**src/rtl/proto_frame_tx.sv**
```systemverilog
// Transmit end of the 4-lane parallel protocol: one 16-bit frame goes out as four
// 4-bit data beats plus one parity beat, each beat BAUD_DIV clocks long.
module proto_frame_tx #(
    parameter int BAUD_DIV = 5,
    parameter int NBEATS   = 4
) (
    input  logic        clk,
    input  logic        rst,
    input  logic        start,
    input  logic        dir_in,
    input  logic [15:0] frame_data,
    output logic        busy,
    output logic        done,
    output logic        direction_pin,
    output logic        strobe_pin,
    output logic        chk_pin,
    output logic [3:0]  data_out
);

    localparam int CW = (BAUD_DIV > 1) ? $clog2(BAUD_DIV) : 1;
    localparam logic [CW-1:0] BAUD_LAST = CW'(BAUD_DIV - 1);
    localparam logic [1:0]    BEAT_LAST = 2'(NBEATS - 1);

    typedef enum logic [1:0] {
        IDLE  = 2'd0,
        DATA  = 2'd1,
        CHECK = 2'd2,
        FIN   = 2'd3
    } state_t;

    state_t            state, state_nxt;
    logic [CW-1:0]     baud_cnt, baud_nxt;
    logic [1:0]        beat_cnt, beat_nxt;
    logic [15:0]       frame_q, frame_nxt;
    logic [NBEATS-1:0] par_q, par_nxt;
    logic              dir_nxt;

    logic              busy_nxt;
    logic              done_nxt;
    logic              strobe_nxt;
    logic              chk_nxt;
    logic [3:0]        data_nxt;

    // Handshake: start is a request that is taken only when the block is idle;
    // busy (registered) stays high for the whole frame and there is no queueing.
    always_comb begin
        state_nxt = state;
        baud_nxt  = baud_cnt;
        beat_nxt  = beat_cnt;
        frame_nxt = frame_q;
        par_nxt   = par_q;
        dir_nxt   = direction_pin;
        case (state)
            IDLE: begin
                if (start) begin
                    state_nxt = DATA;
                    baud_nxt  = '0;
                    beat_nxt  = '0;
                    frame_nxt = frame_data;
                    dir_nxt   = dir_in;
                    for (int k = 0; k < NBEATS; k++) begin
                        par_nxt[k] = ^frame_data[4*k +: 4];
                    end
                end
            end
            DATA: begin
                if (baud_cnt == BAUD_LAST) begin
                    baud_nxt = '0;
                    if (beat_cnt == BEAT_LAST) begin
                        state_nxt = CHECK;
                        beat_nxt  = '0;
                    end else begin
                        beat_nxt = beat_cnt + 2'd1;
                    end
                end else begin
                    baud_nxt = baud_cnt + CW'(1);
                end
            end
            CHECK: begin
                if (baud_cnt == BAUD_LAST) begin
                    baud_nxt  = '0;
                    state_nxt = FIN;
                end else begin
                    baud_nxt = baud_cnt + CW'(1);
                end
            end
            FIN: begin
                state_nxt = IDLE;
            end
            default: begin
                state_nxt = IDLE;
            end
        endcase
    end

    // Outputs are decoded from the next-state values so they are registered
    // yet line up with the state they describe.
    always_comb begin
        busy_nxt   = 1'b0;
        done_nxt   = 1'b0;
        strobe_nxt = 1'b0;
        chk_nxt    = 1'b0;
        data_nxt   = 4'h0;
        case (state_nxt)
            DATA: begin
                busy_nxt   = 1'b1;
                data_nxt   = frame_nxt[{beat_nxt, 2'b00} +: 4];
                strobe_nxt = (baud_nxt == BAUD_LAST);
            end
            CHECK: begin
                busy_nxt   = 1'b1;
                chk_nxt    = 1'b1;
                data_nxt   = par_nxt;
                strobe_nxt = (baud_nxt == BAUD_LAST);
            end
            FIN: begin
                done_nxt = 1'b1;
            end
            default: begin
                data_nxt = 4'h0;
            end
        endcase
    end

    always_ff @(posedge clk or posedge rst) begin
        if (rst) begin
            state         <= IDLE;
            baud_cnt      <= '0;
            beat_cnt      <= '0;
            frame_q       <= '0;
            par_q         <= '0;
            busy          <= 1'b0;
            done          <= 1'b0;
            direction_pin <= 1'b0;
            strobe_pin    <= 1'b0;
            chk_pin       <= 1'b0;
            data_out      <= 4'h0;
        end else begin
            state         <= state_nxt;
            baud_cnt      <= baud_nxt;
            beat_cnt      <= beat_nxt;
            frame_q       <= frame_nxt;
            par_q         <= par_nxt;
            busy          <= busy_nxt;
            done          <= done_nxt;
            direction_pin <= dir_nxt;
            strobe_pin    <= strobe_nxt;
            chk_pin       <= chk_nxt;
            data_out      <= data_nxt;
        end
    end

endmodule

```
**config.mk**
```make
export PLATFORM = asap7
export DESIGN_NAME = proto_frame_tx
export DESIGN_NICKNAME = d
export VERILOG_FILES = /design/src/rtl/proto_frame_tx.sv
export SDC_FILE = /design/constraint.sdc
export NUM_CORES = 1
export LEC_CHECK = 0
export BUFFER_PORTS_ARGS = -buffer_cell BUFx2_ASAP7_75t_R
export CORE_UTILIZATION = 50
export CORNER = TC
export DETAILED_ROUTE_END_ITERATION = 6
export GPL_TIMING_DRIVEN = 0
export PLACE_DENSITY = 0.69
export SYNTH_ARGS = -nofsm -noshare
export SYNTH_HDL_FRONTEND = slang
export SYNTH_SLANG_ARGS = --single-unit
```
**constraint.sdc**
```tcl
# times in ps, capacitances in fF
create_clock -name clk -period 960 [get_ports clk]
set_clock_uncertainty 10 [all_clocks]
set_input_delay 192 -clock clk [delete_from_list [all_inputs] [get_ports clk]]
set_output_delay 192 -clock clk [all_outputs]
set_load 1 [all_outputs]
```
==> impl_results.md, run 1 <==
- Comb pwr share: 0.497
- Routed length on M3: around 230 um
- Largest net degree at the start of global routing: 37
- Total track usage: 0.0709
- Core ar.: roughly 54 um2
- Die area: a little under 90 um2
- Share of layout cells above drive strength 1: 0.364
- Top-count cell post-synth: DFFASRHQNx1
- Worst Hold Launch: baud_cnt[2]
- Reg area: 13.6 um2
- Clock power share: 0.120
- Sequential Power Share: 0.383
- Bufs on Longest Clock Path: 2
- Drt total wl: between 400 and 500 um
- Predominant post-synthesis flop cell: DFFASRHQNx1
- Via/cell ratio: 5.79
- Crit path cell chain: BUFx2, AND3x1, BUFx3, BUFx2, BUFx2, AO21x1, OA211x2, AO221x2
- Status: complete, no violations
- Asr flop ratio synth: 1.00
- RSZ-0062 raised after global routing: false
- Psw: 0.0000722 W
- R2R setup slack: 587 ps
- Die Y: 9.46 um
- Synthesized instance count: around 190
- DR WL/cell: approximately 1.5 um
- Initial DRT Pass Iterations: 4
- Power per cell area: 6330 nW/um2
- Reg-to-Reg Start: baud_cnt[1]
- Worst hold slack: 53.6 ps
- Critical Path Start Type: input pin
- Layout Nets: about 280
- Share of Yosys cell area claimed by the top area cell type: 0.491
- Lkg Pwr: around 22 nW
- Multi-input logic area: approximately 12 um2
- Clk sinks: 36
- Die X: ~9.5 um
- First-pass GRT wire length: 796 um
- Hold Path Depth: 1
- Crit path time final: 402 ps
- Area growth syn-to-layout: 22.3%
- Vias in the first global route: 1,787
- M4 routed WL: roughly 40 um
- Drt drc: 0
- # setup viols final: 0
- Cell area after synthesis: 27.8 um2
- H-Tree Depth: 2
- Site Rows: 27
- Crit-path max FO: 10
- Fin crit share: 0.419
- Arrival time at the worst endpoint: approximately 430 ps
- Total negative setup slack: 0 ps
- CP peak stage delay: 41 ps
- TritonCTS clock tree: done
- Initial DRC count: 20
- DR vias: roughly 1,800
- Starting Density: 0.516
- Yosys cell types: 30
- Rel. slew slack: 0.703
- Ranking of synthesized cells by area: DFFASRHQNx1 (49%), AO21x1 (8.5%), NOR2x1 (5.3%)
- Type of the worst setup path: in -> reg
- Port bufs: 28
- Crit. path cell count: 8
- Final antenna-violating net count: 0
- WHS Endpoint: baud_cnt[2]
- CP max-delay cell: BUFx2
- PostCTS Resize Cnt: 0
- Worst Tran Pin Value: ~95 ps
- Fmax: between 2 and 2.5 GHz
- Synth Area per Inst: ~0.15 um2
- Root Buffer: BUFx2
- Sequential element share of the synthesized area: 0.491
- Clock latency on the worst-skew pair: about 51 ps
- Worst Path Required: just under 1000 ps
- RR Endpoint: data_out[2]
- Post-synth top cells: DFFASRHQNx1 (36), AO21x1 (27), INVx1 (18)
- Buf/Inv on CP: 4
- Post-CTS Hold Buffers: 0
- Num CTS Buffers: 5
- Hpwl dp: about 360 um
- Fin. max-slew vios: 0
- Post-CTS Setup Repair Bufs: 0
- GRT overflow: 0
- Worst-path clk slew: around 30 ps
- Worst VDD drop: 1.17 mV
- Max-cap violations: 0
- Crit path max-delay family: buffers and inverters
- Largest area contributor in the netlist: DFFASRHQNx1
- Routability-driven placement congestion ratio: around 0.53
- #FFs+latches synth: 36
- FF-to-FF path depth: 8
- Yosys warns: 1
- # diodes: 0
- Switching Share: 0.335
- Internal power: between 0.0001 and 0.00015 W
- WL M2: 183 um
- I/O pin count: 29
- Worst Setup End Kind: flop
- # fillers: just over 300
- Final hold vios: 0
- Worst hold path type: reg -> reg
- Crit-path most repeated cell: BUFx2
-- cells by family (layout without fill, tap and decap cells) --
family                    Yosys count  after routing  synth area share
and+or+nand+nor                    56             56             0.178
AOI/OAI and AO/OA                  52             52             0.199
xor gates and xnor gates           12             12            0.0692
buffers and inverters              29             66            0.0614
DFF                                36             36             0.491
other                               1             36           0.00157
-- power by group through the flow --
stage	Combinational, W	Clock (W)	Sequential [W]
CTS	0.000107	0.0000263	0.0000826
floorplan	0.0000913	0	0.0000829
global route	0.000112	0.0000274	0.0000835
detailed placement	0.000107	0	0.0000841
global placement	0.000106	0	0.0000837
finish	0.000107	0.0000259	0.0000824
-- layout by cell type (no fill, tap or decap) --
| cell type | n |
|---|---|
| AND2x2 | 8 |
| AND3x1 | 7 |
| AND4x1 | 2 |
| AO21x1 | 27 |
| AO21x2 | 1 |
| AO221x1 | 4 |
| AO221x2 | 1 |
| AO22x1 | 1 |
| AO31x2 | 1 |
| AOI21x1 | 1 |
| BUFx10 | 1 |
| BUFx2 | 39 |
| BUFx3 | 1 |
| BUFx6f | 2 |
| BUFx8 | 2 |
| DFFASRHQNx1 | 36 |
| INVx1 | 18 |
| INVx3 | 1 |
| INVx4 | 2 |
| NAND2x1 | 11 |
| NOR2x1 | 17 |
| OA211x2 | 6 |
| OA21x2 | 6 |
| OA22x2 | 1 |
| OAI21x1 | 2 |
| OAI22x1 | 1 |
| OR2x2 | 9 |
| OR3x1 | 1 |
| OR4x2 | 1 |
| TIEHIx1 | 36 |
| XNOR2x2 | 8 |
| XOR2x2 | 4 |
-- worst reg2reg max path, delay by kind of cell (launching register included) --
kind | cells | stage delay, ps
and+or+nand+nor | 3 | 109
buffers and inverters | 2 | 46
DFF | 1 | 90
AOI/OAI and AO/OA | 3 | 114
-- sequential cells by signal, indices dropped and copies added, names as in the netlist, 2 cells and up --
register  count
frame_q      16
par_q         4
beat_cnt      2
data_out      4
state         2
baud_cnt      3
-- metrics by stage --
stage / power, W / util / setup WS, ps / area [um2] / std cells
after detailed placement: 0.000191 / 0.611 / 503 / 33.0 / 303
final: 0.000215 / 0.631 / 558 / 34.0 / 312
after floorplan: 0.000174 / - / 549 / 29.3 / 221
after global placement: 0.000189 / 0.611 / 503 / 33.0 / 303
after CTS: 0.000216 / 0.624 / 559 / 33.7 / 310
after global routing: 0.000223 / 0.631 / 551 / 34.0 / 312
-- per-layer routing --
metal / vias up / share of wire / global-route usage
M7: - / 0 / 0
M6: 0 / 0 / 0
M5: 0 / 0.034 / 0.0232
M4: 16 / 0.085 / 0.0291
M3: 82 / 0.49 / 0.141
M2: 988 / 0.39 / 0.154
M1: 720 / - / -
-- how the worst max path moves through the flow --
stage           from          end
2_1_floorplan  start  data_out[2]
3_3_place_gp   start  data_out[3]
3_5_place_dp   start  data_out[3]
4_1_cts        start  data_out[2]
5_1_grt        start  data_out[3]
6_report       start  data_out[2]
-- area by class of cell --
| cell class | instances | share of cell area |
|---|---|---|
| multi-input cells | 120 | 0.365 |
| clock buffers | 7 | 0.0210 |
| inverters | 21 | 0.0304 |
| tie cells | 36 | 0.0463 |
| well taps | 54 | 0.0463 |
| flip-flops and latches | 36 | 0.401 |
| repair buffers | 30 | 0.0703 |
| plain buffers | 8 | 0.0197 |
Power figures use the tool's default switching activity.
==> inputs of run 2 (changes only) <==
--- a/config.mk
+++ b/config.mk
@@ -10,7 +10,7 @@
 export CORNER = TC
 export DETAILED_ROUTE_END_ITERATION = 6
 export GPL_TIMING_DRIVEN = 0
-export PLACE_DENSITY = 0.69
+export PLACE_DENSITY = 0.72
 export SYNTH_ARGS = -nofsm -noshare
 export SYNTH_HDL_FRONTEND = slang
 export SYNTH_SLANG_ARGS = --single-unit
==> constraint.sdc (replaced) <==
# times in ps, capacitances in fF
create_clock -name clk -period 360 [get_ports clk]
set_clock_uncertainty 10 [all_clocks]
set_input_delay 72 -clock clk [delete_from_list [all_inputs] [get_ports clk]]
set_output_delay 72 -clock clk [all_outputs]
set_load 1 [all_outputs]
==> impl_results.md, run 2 (same netlist as run 1, synthesis figures left out) <==
- # fillers: 303 (was 309)
- Slack of the critical path: 21.2 ps (was 558 ps)
- Site Rows: 27 (unchanged)
- Commonest non-fill, non-tap cell in the layout: BUFx2 (unchanged)
- First-pass GRT wire length: 783 um (was 796 um)
- Bufs on Longest Clock Path: 2 (unchanged)
- GRT overflow: 0 (unchanged)
- Status: complete, no violations (unchanged)
- Worst hold path type: in -> async (was reg -> reg)
- RR Endpoint: data_out[2] (unchanged)
- Number of flip-flops under the largest register name: 16 (unchanged)
- Crit path time final: 339 ps
- Biggest regs: frame_q x16, data_out x4, par_q x4 (unchanged)
- Die X: 9.46 um (unchanged)
- Starting Density: 0.516 (unchanged)
- Critical Path Start Type: flop (was input pin)
- TritonCTS clock tree: done (unchanged)
- Die area: 89.4 um2 (unchanged)
- Reg area: 13.6 um2 (unchanged)
- Die Y: 9.46 um (unchanged)
- Worst VDD drop: 3.02 mV (was 1.17 mV)
- Layout Nets: 281 (was 278)
- PostCTS Resize Cnt: 0 (unchanged)
- Rel. slew slack: 0.714 (was 0.703)
- Worst Setup EP: data_out[2] (unchanged)
- Fmax: 2.95 GHz
- Final hold vios: 0 (unchanged)
- Dpl ws: -7.32 ps (was 503 ps)
- R2R setup slack: 21 ps (was 587 ps)
- Area growth syn-to-layout: 23.3% (was 22.3%)
- Max-cap violations: 0 (unchanged)
- Root Buffer: BUFx2 (unchanged)
- Largest net degree at the start of global routing: 37 (unchanged)
- # diodes: 0 (unchanged)
- Total track usage: 0.0693 (was 0.0709)
- Arrival time at the worst endpoint: 379 ps (was 425 ps)
- H-Tree Depth: 2 (unchanged)
- DR WL/cell: 1.47 um (was 1.51 um)
- FF-to-FF path depth: 9 (was 8)
- Worst Setup SP: baud_cnt[0] (was start)
- Hpwl dp: 353 um (was 360 um)
- Worst-path clk slew: 35 ps (was 30 ps)
- Routability-driven placement congestion ratio: 0.519 (was 0.529)
- Port bufs: 28 (unchanged)
- DR vias: 1,808 (was 1,806)
- Placed insts: 303 (unchanged)
- Fin. max-slew vios: 0 (unchanged)
- Final antenna-violating net count: 0 (unchanged)
- Via/cell ratio: 5.72 (was 5.79)
- Initial DRT Pass Iterations: 3 (was 4)
- Crit-path max FO: 9 (was 10)
- Fin crit share: 0.941
- Worst Path Required: 401 ps (was 983 ps)
- Num CTS Buffers: 5 (unchanged)
- Worst Tran Pin Value: 91.6 ps (was 95.2 ps)
- Worst Setup End Kind: flop (unchanged)
- Clock latency on the worst-skew pair: 53 ps (was 51 ps)
- Core ar.: 53.9 um2 (unchanged)
- Lkg Pwr: 22.4 nW (was 22.1 nW)
- I/O pin count: 29 (unchanged)
- Reg-to-Reg Start: baud_cnt[0] (was baud_cnt[1])
- Drt total wl: 466 um (was 470 um)
- Commonest cells after routing, fill and taps aside: BUFx2 (40), DFFASRHQNx1 (36), TIEHIx1 (36) (was BUFx2 (39), DFFASRHQNx1 (36), TIEHIx1 (36))
- Largest Register: frame_q (unchanged)
- # setup viols final: 0 (unchanged)
- Type of the worst setup path: reg -> reg (was in -> reg)
- Initial DRC count: 52 (was 20)
- Power per cell area: 17,000 nW/um2 (was 6330 nW/um2)
- Vias in the first global route: 1,784 (was 1,787)
- Drt drc: 0 (unchanged)
- Multi-input logic area: 12.4 um2 (unchanged)
- RSZ-0062 raised after global routing: false (unchanged)
- Share of layout cells above drive strength 1: 0.374 (was 0.364)
- Clk sinks: 36 (unchanged)
- Fin cells: 316 (was 312)
## run 2: layer usage
| layer | vias to the layer above | wire, um | GRT usage |
|---|---|---|---|
| M7 | - | 0 | 0 |
| M6 | 0 | 0 | 0 |
| M5 | 0 | 18 | 0.0251 |
| M4 | 20 | 39 | 0.0264 |
| M3 | 82 | 226 | 0.141 |
| M2 | 979 | 181 | 0.146 |
| M1 | 727 | - | - |
## run 2: worst min-delay path by stage
stage                      from             to  slack, ps  cells after the start
floorplan           baud_cnt[2]    baud_cnt[2]         50                      1
global placement    baud_cnt[2]    baud_cnt[2]         55                      1
detailed placement  baud_cnt[2]    baud_cnt[2]         55                      1
CTS                      dir_in  direction_pin         23                      2
global route                rst       par_q[2]         16                      2
finish                      rst  direction_pin         17                      2
## run 2: final cells by class
type / instances / area share
sequential: 36 / 0.398
multi-input combinational: 120 / 0.362
timing repair buffer: 33 / 0.0774
tap: 54 / 0.0459
tie: 36 / 0.0459
inverter: 21 / 0.0302
buffer: 8 / 0.0196
clock buffer: 7 / 0.0187
clock inverter: 1 / 0.00213
## run 2: critical path: stages, from the launching register on
cell and delay (ps):
DFFASRHQNx1 64, BUFx6f 25, INVx4 9, OR4x2 53
AND3x1 24, AOI21x1 30, INVx4 18, OR2x2 26
OA211x2 37, AO221x2 36
## run 2: power by group
group	internal [W]	switching (W)
logic	0.000165	0.000131
clock network	0.0000296	0.0000396
registers	0.000191	0.0000259
## run 2: repair_timing
action | CTS | global route
endpoints found under the setup margin | 4 | 1
hold buffers | 0 | 0
cloned | 0 | 0
setup buffers | 1 | 2
## run 2: stage by stage
stage	hold slack [ps]	setup TNS, ps	utilization	power [W]	instance area, um2
after CTS	23.3	0	0.626	0.000577	33.8
after detailed placement	55.4	-9.49	0.611	0.000508	33.0
final	17.1	0	0.636	0.000582	34.3
after floorplan	50.5	0	-	0.000464	29.3
after global placement	54.7	-9.38	0.611	0.000505	33.0
after global routing	15.9	0	0.636	0.000604	34.3
==> inputs of run 3 (changes only) <==
--- a/config.mk
+++ b/config.mk
@@ -5,9 +5,11 @@
 export SDC_FILE = /design/constraint.sdc
 export NUM_CORES = 1
 export LEC_CHECK = 0
+export ABC_AREA = 1
 export BUFFER_PORTS_ARGS = -buffer_cell BUFx2_ASAP7_75t_R
 export CORE_UTILIZATION = 50
 export CORNER = TC
+export CTS_CLUSTER_SIZE = 20
 export DETAILED_ROUTE_END_ITERATION = 6
 export GPL_TIMING_DRIVEN = 0
 export PLACE_DENSITY = 0.72
==> impl_results.md, run 3 <==
- Status: complete, no violations (unchanged)
- Post-CTS Hold Buffers: 0 (unchanged)
- Power per cell area: 17,400 nW/um2 (was 17,000 nW/um2)
- Fin area: 36.8 um2 (was 34.3 um2)
- Worst hold path type: in -> reg (was in -> async)
- Crit path max-delay family: flip-flops (was simple AND/OR/NAND/NOR gates)
- Arrival time at the worst endpoint: 316 ps (was 379 ps)
- Global routing usage on M3: 0.119 (was 0.141)
- Drt drc: 0 (unchanged)
- DR WL/cell: 1.37 um (was 1.47 um)
- Post-CTS Setup Repair Bufs: 0 (was 1)
- Share of Yosys cell area claimed by the top area cell type: 0.445 (was 0.491)
- Hold Path Depth: 2
- Worst-path clk slew: 31 ps (was 35 ps)
- Clock latency on the worst-skew pair: 52 ps (was 53 ps)
- DR vias: 1,825 (was 1,808)
- Fin crit share: 0.811 (was 0.941)
- Post-DP Area: 35.9 um2 (was 33.0 um2)
- Total negative setup slack: 0 ps (unchanged)
- Ranking of synthesized cells by area: DFFASRHQNx1 (45%), OAI21x1 (8.8%), XOR2x2 (6.3%) (was DFFASRHQNx1 (49%), AO21x1 (8.5%), NOR2x1 (5.3%))
- I/O pin count: 29 (unchanged)
- GRT busiest layer: M2 (unchanged)
- Number of flip-flops under the largest register name: 16 (unchanged)
- Die Y: 9.83 um (was 9.46 um)
- Multi-input logic area: 13.8 um2 (was 12.4 um2)
- # setup viols final: 0 (unchanged)
- Drt total wl: 454 um (was 466 um)
- Placed insts: 322 (was 303)
- Die X: 9.83 um (was 9.46 um)
- Area growth syn-to-layout: 20.2% (was 23.3%)
- TritonCTS clock tree: done (unchanged)
- GRT overflow: 0 (unchanged)
- Crit path time final: 292 ps (was 339 ps)
- Worst Path Required: 384 ps (was 401 ps)
- # fillers: 330 (was 303)
- Reg area: 13.6 um2 (unchanged)
- Largest Register: frame_q (unchanged)
- Num CTS Buffers: 5 (unchanged)
- Buf/Inv on CP: 2 (was 3)
- Fin. max-slew vios: 0 (unchanged)
- Vias in the first global route: 1,724 (was 1,784)
- Crit-path most repeated cell: OAI21x1 (was INVx4)
- Starting Density: 0.521 (was 0.516)
- Site Rows: 28 (was 27)
- Top-count cell post-synth: DFFASRHQNx1 (unchanged)
- Largest net degree at the start of global routing: 37 (unchanged)
- Commonest cells after routing, fill and taps aside: DFFASRHQNx1 (36), TIEHIx1 (36), BUFx2 (35) (was BUFx2 (40), DFFASRHQNx1 (36), TIEHIx1 (36))
- Synthesized instance count: 203 (was 186)
- PostCTS Resize Cnt: 0 (unchanged)
- Biggest regs: frame_q x16, data_out x4, par_q x4 (unchanged)
- # diodes: 0 (unchanged)
- Fin cells: 332 (was 316)
- Share of layout cells above drive strength 1: 0.304 (was 0.374)
- Post-synth top cells: DFFASRHQNx1 (36), INVx1 (33), OAI21x1 (23) (was DFFASRHQNx1 (36), AO21x1 (27), INVx1 (18))
- Max-cap violations: 0 (unchanged)
- Power Total: 0.000641 W (was 0.000582 W)
- Lkg Pwr: 24.8 nW (was 22.4 nW)
- Crit path cell chain: INVx2, OAI21x1, NAND2x1, OAI21x1, BUFx6f, NAND2x2, AND2x2, OAI21x1, OAI21x1 (was BUFx6f, INVx4, OR4x2, AND3x1, AOI21x1, INVx4, OR2x2, OA211x2, AO221x2)
- First-pass GRT wire length: 767 um (was 783 um)
- Type of the worst setup path: reg -> reg (unchanged)
- Worst Tran Pin Value: 116 ps (was 91.6 ps)
- FF-to-FF path depth: 9 (unchanged)
- Die area: 96.6 um2 (was 89.4 um2)
- Predominant post-synthesis flop cell: DFFASRHQNx1 (unchanged)
- RSZ-0062 raised after global routing: false (unchanged)
- Crit. path cell count: 9 (unchanged)
- Clk sinks: 36 (unchanged)
- Worst VDD drop: 3.86 mV (was 3.02 mV)
- Initial DRC count: 20 (was 52)
- Root Buffer: BUFx2 (unchanged)
- Port bufs: 28 (unchanged)
- Core ar.: 58.8 um2 (was 53.9 um2)
- Bufs on Longest Clock Path: 2 (unchanged)
- Synth Area per Inst: 0.151 um2 (was 0.149 um2)
- M2 Track Usage GR: 0.137 (was 0.146)
- Cell area after synthesis: 30.6 um2 (was 27.8 um2)
- Routability-driven placement congestion ratio: 0.533 (was 0.519)
- Rel. slew slack: 0.637 (was 0.714)
- GR Util M4: 0.0254 (was 0.0264)
- Worst Setup End Kind: flop (unchanged)
- Fmax: 3.42 GHz (was 2.95 GHz)
- Layout Nets: 295 (was 281)
- Asr flop ratio synth: 1.00 (unchanged)
- Via/cell ratio: 5.50 (was 5.72)
- Final hold vios: 0 (unchanged)
- #FFs+latches synth: 36 (unchanged)
- Worst hold slack: 25.0 ps (was 17.1 ps)
- Sequential element share of the synthesized area: 0.445 (was 0.491)
- CP max-delay cell: DFFASRHQNx1 (unchanged)
- Crit-path max FO: 9 (unchanged)
- Critical Path Start Type: flop (unchanged)
- Yosys cell types: 30 (unchanged)
- Total track usage: 0.0629 (was 0.0693)
- CP peak stage delay: 85 ps (was 64 ps)
- Yosys warns: 1 (unchanged)
- Final antenna-violating net count: 0 (unchanged)
- Hpwl dp: 357 um (was 353 um)
- H-Tree Depth: 2 (unchanged)
- Largest area contributor in the netlist: DFFASRHQNx1 (unchanged)
- Initial DRT Pass Iterations: 2 (was 3)
## run 3: worst register-to-register path: cells and delay by family, from the launching register on
| kind | cells | stage delay, ps |
|---|---|---|
| buf+inv | 2 | 48 |
| simple gates | 3 | 69 |
| compound gates | 4 | 62 |
| flops | 1 | 85 |
## run 3: worst paths after layout
kind | start | end | slack (ps)
max in group asynchronous | rst | frame_q[12] | 236
worst min register to register | frame_q[12] | frame_q[12] | 55
worst min-delay path | dir_in | direction_pin | 25
worst max register to register | state[0] | data_out[3] | 68
min in group asynchronous | rst | chk_pin | 30
worst max-delay path | state[0] | data_out[3] | 68
## run 3: area by class of cell
class,instances,share of cell area
timing repair buffer,30,0.0633
sequential,36,0.371
tap,56,0.0443
buffer,8,0.0333
tie,36,0.0428
multi-input combinational,119,0.375
clock buffer,8,0.0186
inverter,39,0.0523
## run 3: cell families (layout without fill, tap and decap cells)
| logic type | count (synthesis) | in the layout | synth area share |
|---|---|---|---|
| buffers and inverters | 47 | 85 | 0.103 |
| other | 1 | 36 | 0.00143 |
| flip-flops | 36 | 36 | 0.445 |
| AND/OR/NAND/NOR | 54 | 54 | 0.194 |
| AO/OA/AOI/OAI | 53 | 53 | 0.194 |
| XOR/XNOR | 12 | 12 | 0.0628 |
## run 3: through the flow
step                       util  setup slack, ps
final                     0.626             68.0
after global routing      0.626             55.8
after CTS                 0.622             65.8
after detailed placement  0.610             67.4
after global placement    0.610             67.0
after floorplan               -             83.4
## run 3: metal layers
metal	vias up	part of all wire	wire length, um
M7	-	0	0
M6	0	0	0
M5	0	0.048	22
M4	17	0.068	31
M3	64	0.48	218
M2	1006	0.40	182
M1	738	-	-
## run 3: where the power goes
part	leakage, nW	internal [W]	switching [W]
combinational	17.8	0.000154	0.000202
sequential	6.26	0.000191	0.0000274
clock	0.716	0.0000288	0.0000370
total	24.8	0.000374	0.000267
